<file path="config.mk">
export PLATFORM = ihp-sg13g2
export DESIGN_NAME = z80_bus_responder
export DESIGN_NICKNAME = d
export VERILOG_FILES = /design/src/rtl/z80_bus_pkg.sv /design/src/rtl/z80_bus_decode.sv /design/src/rtl/z80_bus_responder.sv
export SDC_FILE = /design/constraint.sdc
export NUM_CORES = 1
export LEC_CHECK = 0
export CAP_MARGIN = 25
export CORE_MARGIN = 18
export CORE_UTILIZATION = 40
export DETAILED_ROUTE_END_ITERATION = 8
export DONT_BUFFER_PORTS = 1
export SLEW_MARGIN = 20
export SYNTH_ARGS = -nofsm -noshare
export SYNTH_HDL_FRONTEND = slang
export SYNTH_SLANG_ARGS = --single-unit
</file>
<file path="constraint.sdc">
create_clock -name clk -period 1.3 [get_ports clk]
set_input_delay 0.13 -clock clk [delete_from_list [all_inputs] [get_ports clk]]
set_output_delay 0.13 -clock clk [all_outputs]
set_load 0.1 [all_outputs]
</file>
<file path="src/rtl/z80_bus_pkg.sv">
`default_nettype none
//==============================================================================
// Module : z80_bus_pkg
// Desc   : Shared types and constants for the z80 bus responder and monitor.
// Rev    : 1.0 - initial release
//==============================================================================
package z80_bus_pkg;

   typedef enum logic [2:0] {
      NONE    = 3'd0,
      MEM_RD  = 3'd1,
      MEM_WR  = 3'd2,
      IO_RD   = 3'd3,
      IO_WR   = 3'd4,
      FETCH   = 3'd5,
      INTA    = 3'd6,
      REFRESH = 3'd7
   } z80_bus_kind_t;

   typedef enum logic [1:0] {
      ST_IDLE = 2'd0,
      ST_REQ  = 2'd1,
      ST_RSP  = 2'd2,
      ST_HOLD = 2'd3
   } z80_bus_state_t;

   localparam logic [7:0] Z80_BUS_IDLE_DATA = 8'hFF;

   function automatic logic kind_is_write(input z80_bus_kind_t kind);
      return (kind == MEM_WR) || (kind == IO_WR);
   endfunction

   // INTA is an I/O-space cycle on the real part, so it takes the I/O wait budget
   function automatic logic kind_is_io(input z80_bus_kind_t kind);
      return (kind == IO_RD) || (kind == IO_WR) || (kind == INTA);
   endfunction

endpackage
`default_nettype wire

</file>
<file path="src/rtl/z80_bus_decode.sv">
`default_nettype none
//==============================================================================
// Module : z80_bus_decode
// Desc   : Combinational classifier turning z80 strobes into a bus cycle kind.
// Rev    : 1.0 - initial release
//==============================================================================
module z80_bus_decode
   import z80_bus_pkg::*;
(
   input  logic       nmreq,
   input  logic       niorq,
   input  logic       bus_nread,
   input  logic       bus_nwrite,
   input  logic       nm1,
   input  logic       nrfsh,
   output logic [2:0] kind
);

   // Priority order matters: refresh and M1 qualify the plain memory/IO decodes
   always_comb begin
      kind = NONE;
      if (!nrfsh)
         kind = REFRESH;
      else if (!nm1 && !niorq)
         kind = INTA;
      else if (!nm1 && !nmreq && !bus_nread)
         kind = FETCH;
      else if (!nmreq && !bus_nread)
         kind = MEM_RD;
      else if (!nmreq && !bus_nwrite)
         kind = MEM_WR;
      else if (!niorq && !bus_nread)
         kind = IO_RD;
      else if (!niorq && !bus_nwrite)
         kind = IO_WR;
   end

endmodule
`default_nettype wire

</file>
<file path="src/rtl/z80_bus_responder.sv">
`default_nettype none
//==============================================================================
// Module : z80_bus_responder
// Desc   : Turns z80 bus cycles into valid/ready store requests, stretching with nwait.
// Rev    : 1.0 - initial release
//==============================================================================
module z80_bus_responder
   import z80_bus_pkg::*;
#(
   parameter int MEM_WAIT = 0,
   parameter int IO_WAIT  = 1
) (
   input  logic        clk,
   input  logic        reset,
   input  logic [15:0] bus_addr,
   input  logic [7:0]  bus_wdata,
   input  logic        nmreq,
   input  logic        niorq,
   input  logic        bus_nread,
   input  logic        bus_nwrite,
   input  logic        nm1,
   input  logic        nrfsh,
   output logic [7:0]  bus_rdata,
   output logic        nwait,
   output logic        req_valid,
   input  logic        req_ready,
   output logic [2:0]  req_kind,
   output logic [15:0] req_addr,
   output logic [7:0]  req_wdata,
   input  logic        rsp_valid,
   input  logic [7:0]  rsp_rdata,
   output logic        protocol_err
);

   localparam logic [2:0] c_mem_wait = 3'(MEM_WAIT);
   localparam logic [2:0] c_io_wait  = 3'(IO_WAIT);

   z80_bus_state_t r_state;
   z80_bus_state_t w_state_next;
   z80_bus_kind_t  r_kind;
   z80_bus_kind_t  w_kind;
   logic [2:0]     w_kind_bits;
   logic [15:0]    r_addr;
   logic [7:0]     r_wdata;
   logic [7:0]     r_rdata;
   logic [2:0]     r_wait_cnt;
   logic           r_abort;
   logic           r_err;
   logic           w_strobes_idle;
   logic           w_start;

   z80_bus_decode u_decode (
      .nmreq      (nmreq),
      .niorq      (niorq),
      .bus_nread  (bus_nread),
      .bus_nwrite (bus_nwrite),
      .nm1        (nm1),
      .nrfsh      (nrfsh),
      .kind       (w_kind_bits)
   );

   assign w_kind         = z80_bus_kind_t'(w_kind_bits);
   assign w_strobes_idle = nmreq & niorq & bus_nread & bus_nwrite;
   assign w_start        = (w_kind != NONE) && (w_kind != REFRESH);

   always_ff @(posedge clk) begin
      if (reset)
         r_state <= ST_IDLE;
      else
         r_state <= w_state_next;
   end

   // An aborted cycle still completes its handshake with the store, then skips HOLD
   always_comb begin
      w_state_next = r_state;
      case (r_state)
         ST_IDLE: if (w_start) w_state_next = ST_REQ;
         ST_REQ: begin
            if (req_ready) begin
               if (r_abort || w_strobes_idle)
                  w_state_next = ST_IDLE;
               else if (kind_is_write(r_kind))
                  w_state_next = ST_HOLD;
               else
                  w_state_next = ST_RSP;
            end
         end
         ST_RSP: begin
            if (rsp_valid)
               w_state_next = (r_abort || w_strobes_idle) ? ST_IDLE : ST_HOLD;
         end
         ST_HOLD: if (w_strobes_idle) w_state_next = ST_IDLE;
         default: w_state_next = ST_IDLE;
      endcase
   end

   always_comb begin
      req_valid = (r_state == ST_REQ);
      nwait     = !((r_state == ST_REQ) || (r_state == ST_RSP) || (r_wait_cnt != 3'd0));
   end

   always_ff @(posedge clk) begin
      if (reset) begin
         r_kind     <= NONE;
         r_addr     <= 16'h0000;
         r_wdata    <= 8'h00;
         r_rdata    <= Z80_BUS_IDLE_DATA;
         r_wait_cnt <= 3'd0;
         r_abort    <= 1'b0;
         r_err      <= 1'b0;
      end else begin
         if (r_state == ST_IDLE && w_start) begin
            r_kind     <= w_kind;
            r_addr     <= bus_addr;
            r_wdata    <= bus_wdata;
            r_wait_cnt <= kind_is_io(w_kind) ? c_io_wait : c_mem_wait;
            r_abort    <= 1'b0;
         end else if (w_state_next == ST_IDLE) begin
            // nothing left to stretch once the cycle is gone
            r_wait_cnt <= 3'd0;
         end else if (r_wait_cnt != 3'd0) begin
            r_wait_cnt <= r_wait_cnt - 3'd1;
         end

         if ((r_state == ST_REQ || r_state == ST_RSP) && w_strobes_idle) begin
            r_abort <= 1'b1;
            r_err   <= 1'b1;
         end

         if (r_state == ST_RSP && rsp_valid && !r_abort && !w_strobes_idle)
            r_rdata <= rsp_rdata;
      end
   end

   assign bus_rdata    = r_rdata;
   assign req_kind     = r_kind;
   assign req_addr     = r_addr;
   assign req_wdata    = r_wdata;
   assign protocol_err = r_err;

endmodule
`default_nettype wire

</file>
==> impl_metrics.env, run 1 <==
export IMPL_cpPeakStageDelay_ns=0.22
export IMPL_path_delay_family="simple AND/OR/NAND/NOR gates"
export IMPL_synth_most_common_cell="nand2_1"
export IMPL_dr_pass1_iters=4
export IMPL_yosysTopAreaCellShare_pct=57.0
export IMPL_gp_congestion=0.502
export IMPL_dieWidth_um=131
export IMPL_critPathRequiredTime_ns=1.17
export IMPL_synth_distinct_cells=26
export IMPL_clock_tree_htree_level_count=3
export IMPL_postLayoutSetupSlackWorst_ns=0.155
export IMPL_worstMarginPinSlew_ns=0.441
export IMPL_finClkSkew_ns=0.00323
export IMPL_synth_compound_area_share_pct=11.0
export IMPL_routed_wl_metal4_um=63
export IMPL_cts_resized=0
export IMPL_max_slew_margin_pct=82.4
export IMPL_grt_antenna_before_repair=0
export IMPL_yosysSeqAreaShare_pct=57.0
export IMPL_worst_ir_drop_vdd_v=0.00603
export IMPL_first_global_vias=1628
export IMPL_grt_overflow_total=0
export IMPL_routed_via_count=1707
export IMPL_hold_violations=0
export IMPL_vias_per_cell=5.11
export IMPL_cts_tree="built"
export IMPL_min_path_type="in -> reg"
export IMPL_drv_fanout=0
export IMPL_drive_gt1_share_pct=5.09
export IMPL_crit_fanout=5
export IMPL_synth_comb_area_leader="simple AND/OR/NAND/NOR gates"
export IMPL_syn_to_final_growth_pct=30.7
export IMPL_drc_errors=0
export IMPL_drt_iter0_drc=80
export IMPL_rows=24
export IMPL_io_buffers=0
export IMPL_path_clk_slew_ns=0.04
export IMPL_cts_buffers_inserted=9
export IMPL_yosysWarnings=1
export IMPL_max_freq_mhz=874
export IMPL_cp_start_kind="flop"
export IMPL_synth_seq_cells=42
export IMPL_die_area_um2=17200
export IMPL_grt_max_degree=33
export IMPL_die_height_um=131
export IMPL_netlist_top_cells_area="dfrbpq_1, nand2_1, a21oi_1, mux2_1, nor3_1"
export IMPL_crit_arrival_ns=1.01
export IMPL_synthFlopType="dfrbpq_1"
export IMPL_wire_per_inst_um=24.2
export IMPL_yosysTopAreaCell="dfrbpq_1"
export IMPL_crit_type="reg -> out"
export IMPL_cts_max_path_buffers=2
export IMPL_cp_cell_sequence="nor3_1 -> and3_1 -> buf_2"
export IMPL_yosys_area_share_simple_pct=23.3
export IMPL_cts_root_buffer="buf_4"
export IMPL_grt_first_pass_wirelength_mm=11.5
export IMPL_fin_area_um2=4720
export IMPL_coreArea_um2=8580
export IMPL_synth_avg_cell_area_um2=16.8
export IMPL_cap_violations=0
export IMPL_final_nets=372
export IMPL_pre_cts_slack_ns=0.191
export IMPL_dp_hpwl_mm=5.91
export IMPL_crit_slowest_cell="buf_2"
export IMPL_diodes=0
export IMPL_track_usage_pct=6.29
export IMPL_post_cts_setup_buffers=0
export IMPL_placed_area_um2=4180
export IMPL_leakagePower_nw=257
export IMPL_metal3_length_mm=3.00
export IMPL_synth_mux_area_share_pct=4.02
export IMPL_antenna_left=0
export IMPL_synthTopCellsByCount="nand2_1, dfrbpq_1, a21oi_1"
export IMPL_start_util_pct=42.1
export IMPL_ioPinCount=80
export IMPL_total_power_mw=2.94
export IMPL_power_density_nw_per_um2=623
export IMPL_worst_setup_path_end_kind="output pin"
export IMPL_critPathBufInv=1
export IMPL_synth_xor_area_share_pct=0.402
export IMPL_setup_viol=0
export IMPL_cts_sinks=42
export IMPL_status="completed"
export IMPL_wl_mm=8.09
export IMPL_post_route_min_period_ns=1.14
export IMPL_grt_setup_unrepaired="false"
export IMPL_wl_metal2_mm=5.02
export IMPL_clock_latency_ns=0.22
export IMPL_slew_viol_final=0
export IMPL_netlist_instances=215
export IMPL_synth_area_um2=3610
export IMPL_taps=0
export IMPL_fin_setup_tns_ns=0
export IMPL_fin_crit_sh_pct=88.0
report_power, final:
| part | switching, mW | internal, mW |
|---|---|---|
| Combinational | 0.407 | 0.139 |
| Sequential | 0.0276 | 1.80 |
| Clock | 0.293 | 0.268 |
| Total | 0.728 | 2.21 |
cells in the final DEF (no fill, tap or decap):
master / synthesis / routed
a21oi_1: 32 / 32
inv_1: 7 / 13
buf_1: 7 / 49
mux2_1: 8 / 8
a22oi_1: 1 / 1
and3_1: 1 / 1
nand2b_1: 5 / 5
or2_1: 9 / 9
nand2_1: 51 / 51
and2_1: 2 / 2
nor3_1: 10 / 10
and4_1: 2 / 2
a21oi_2: 1 / 1
buf_4: 0 / 9
nor2_1: 10 / 10
nand3_1: 3 / 3
buf_2: 4 / 4
tiehi: 1 / 42
buf_8: 1 / 1
nor3_2: 1 / 1
nor2b_1: 1 / 1
nand2b_2: 1 / 1
o21ai_1: 9 / 9
dfrbpq_1: 42 / 42
xor2_1: 1 / 1
dlygate4sd3_1: 0 / 21
nor4_1: 2 / 2
nand4_1: 3 / 3
kinds of logic after synthesis:
| logic type | after synthesis |
|---|---|
| other | 1 |
| buffers and inverters | 19 |
| XOR/XNOR | 1 |
| AND/OR/NAND/NOR | 101 |
| AO/OA/AOI/OAI | 43 |
| multiplexers | 8 |
| flip-flops | 42 |
layout make-up:
class	instances	area (um2)
Fill cell	513	3860
Clock inverter	6	32.7
Multi-Input combinational cell	153	1400
Tie cell	42	305
Timing Repair Buffer	75	758
Inverter	7	38.1
Sequential cell	42	2060
Clock buffer	9	131
final timing paths:
kind                 start            to  slack, ns  depth (start not counted)
min reg2reg   req_wdata[5]  req_wdata[5]       0.30                          2
max reg2reg     r_state[0]  req_addr[10]       0.18                          6
min            bus_addr[5]   req_addr[5]       0.01                          2
max          r_wait_cnt[0]         nwait       0.16                          3
flip-flops by register name (all words and copies together), names as in the netlist:
register / cells
r_wait_cnt: 3
r_abort: 1
protocol_err: 1
bus_rdata: 8
req_wdata: 8
r_state: 2
req_addr: 16
req_kind: 3
repair_timing:
| item | in CTS | in global routing |
|---|---|---|
| setup endpoints to repair | 0 | 0 |
| hold buffers | 11 | 10 |
| endpoints found under the hold margin | 32 | 13 |
through the flow:
| step | cells | hold WS [ns] | utilization, % |
|---|---|---|---|
| after detailed placement | 293 | 0.204 | 48.7 |
| after global routing | 334 | 0.000737 | 55.0 |
| after floorplan | 256 | 0.236 | - |
| after global placement | 293 | 0.205 | 48.7 |
| after CTS | 319 | 0.000182 | 52.7 |
| final | 334 | 0.0148 | 55.0 |
metal layers:
metal	share of wire, %	vias up	track usage, %
Metal1	-	943	-
Metal3	37	18	8.36
Metal5	0	-	0
Metal2	62	746	18.1
Metal4	0.78	0	0
Power figures use the tool's default switching activity.
==> run 2: changes to the inputs <==
- CORE_ASPECT_RATIO: unset -> 1.4
==> run 2 against run 1 <==
Clock skew rose by 0.0026 ns. Final cell count down 1.2%. Total power barely moved. Routed wire length barely moved. Global-route usage up 0.17 points. Register-to-register slack barely moved. Sequential power about the same. Setup slack got worse by 0.071 ns.
==> impl_metrics.env, run 2 (same netlist as run 1, synthesis figures left out) <==
export IMPL_status="completed"
export IMPL_min_path_type="in -> reg"
export IMPL_antenna_left=0
export IMPL_drt_iter0_drc=107
export IMPL_vias_per_cell=5.37
export IMPL_cp_startpoint="r_wait_cnt[0]"
export IMPL_largest_reg_flops=16
export IMPL_fin_crit_sh_pct=93.5
export IMPL_cts_resized=0
export IMPL_grt_antenna_before_repair=0
export IMPL_max_freq_mhz=823
export IMPL_clock_latency_ns=0.22
export IMPL_final_cell_mix="nand2_1, buf_1, dfrbpq_1, tiehi, a21oi_1"
export IMPL_reg2reg_slack_ns=0.18
export IMPL_fill_cells=509
export IMPL_worstMarginPinSlew_ns=0.453
export IMPL_rows=29
export IMPL_post_cts_setup_buffers=0
export IMPL_postLayoutSetupSlackWorst_ns=0.0843
export IMPL_dp_hpwl_mm=5.81
export IMPL_cts_max_path_buffers=2
export IMPL_clock_tree_htree_level_count=3
export IMPL_pre_cts_slack_ns=0.169
export IMPL_leakagePower_nw=274
export IMPL_cts_buffers_inserted=9
export IMPL_first_global_vias=1762
export IMPL_wl_metal2_mm=4.91
export IMPL_slew_viol_final=0
export IMPL_cap_violations=0
export IMPL_drv_fanout=0
export IMPL_fin_setup_tns_ns=0
export IMPL_crit_arrival_ns=1.09
export IMPL_finClkSkew_ns=0.00582
export IMPL_taps=0
export IMPL_gp_congestion=0.506
export IMPL_ioPinCount=80
export IMPL_syn_to_final_growth_pct=29.0
export IMPL_path_clk_slew_ns=0.05
export IMPL_dieWidth_um=116
export IMPL_grt_max_degree=34
export IMPL_cts_hold_buffers=11
export IMPL_grt_setup_unrepaired="false"
export IMPL_track_usage_pct=6.46
export IMPL_routed_via_count=1773
export IMPL_drc_errors=0
export IMPL_grt_overflow_total=0
export IMPL_crit_fanout=5
export IMPL_routed_wl_metal4_um=480
export IMPL_drive_gt1_share_pct=5.76
export IMPL_reg2reg_to="req_addr[10]"
export IMPL_max_slew_margin_pct=81.9
export IMPL_die_height_um=148
export IMPL_setup_viol=0
export IMPL_grt_first_pass_wirelength_mm=11.9
export IMPL_coreArea_um2=8730
export IMPL_power_density_nw_per_um2=631
export IMPL_diodes=0
export IMPL_crit_type="reg -> out"
export IMPL_final_common_cell="nand2_1"
export IMPL_worst_setup_path_end_kind="output pin"
export IMPL_wire_per_inst_um=24.5
export IMPL_cp_start_kind="flop"
export IMPL_cts_sinks=42
export IMPL_rr_startpoint="r_state[0]"
export IMPL_hold_violations=0
export IMPL_cts_tree="built"
export IMPL_dr_pass1_iters=4
export IMPL_total_power_mw=2.94
export IMPL_metal3_length_mm=2.70
export IMPL_start_util_pct=41.4
export IMPL_final_nets=368
export IMPL_io_buffers=0
export IMPL_crit_path_end="nwait"
export IMPL_seq_area_um2=2060
export IMPL_critPathRequiredTime_ns=1.17
export IMPL_worst_ir_drop_vdd_v=0.00576
export IMPL_r2r_cells=6
export IMPL_wl_mm=8.09
export IMPL_cts_root_buffer="buf_4"
export IMPL_post_route_min_period_ns=1.22
export IMPL_multi_input_area_um2=1400
export IMPL_die_area_um2=17300
[run 2: worst min-delay path by stage]
stage | end | slack [ns] | from | cells past startpoint
2_1_floorplan | req_addr[0] | 0.24 | bus_addr[0] | 2
3_3_place_gp | req_wdata[7] | 0.21 | reset | 1
3_5_place_dp | req_addr[14] | 0.20 | reset | 1
4_1_cts | req_addr[6] | 0.0008 | bus_addr[6] | 2
5_1_grt | req_addr[1] | 0.0004 | bus_addr[1] | 2
6_report | req_wdata[4] | 0.01 | bus_wdata[4] | 2
[run 2: power breakdown]
group	switching, mW	internal, mW	total (mW)
clock	0.297	0.268	0.565
sequential	0.0261	1.80	1.83
combinational	0.409	0.134	0.543
[run 2: area by class of cell]
class / count / share of cell area (%)
clock inverter: 6 / 0.701
sequential: 42 / 44.2
clock buffer: 9 / 2.80
inverter: 7 / 0.818
tie: 42 / 6.54
multi-input combinational: 153 / 30.0
timing repair buffer: 71 / 15.0
[run 2: metal layers]
layer   up-vias  share of wire, %  GRT usage, %
Metal5        -                 0             0
Metal3       58                33          8.07
Metal2      778                61          19.2
Metal1      937                 -             -
Metal4        0               5.9         0.280
[run 2: metrics by stage]
step / utilization, % / cells / hold WS [ns] / cell area (um2)
floorplan: - / 256 / 0.236 / 3910
global route: 53.3 / 330 / 0.000435 / 4660
CTS: 51.8 / 319 / 0.000784 / 4530
detailed placement: 47.9 / 293 / 0.205 / 4180
global placement: 47.9 / 293 / 0.206 / 4180
finish: 53.3 / 330 / 0.0145 / 4660
[run 2: critical path: stages, from the launching register on]
cell and delay (ns):
dfrbpq_1 0.22, nor3_1 0.24, and3_1 0.18, buf_2 0.22
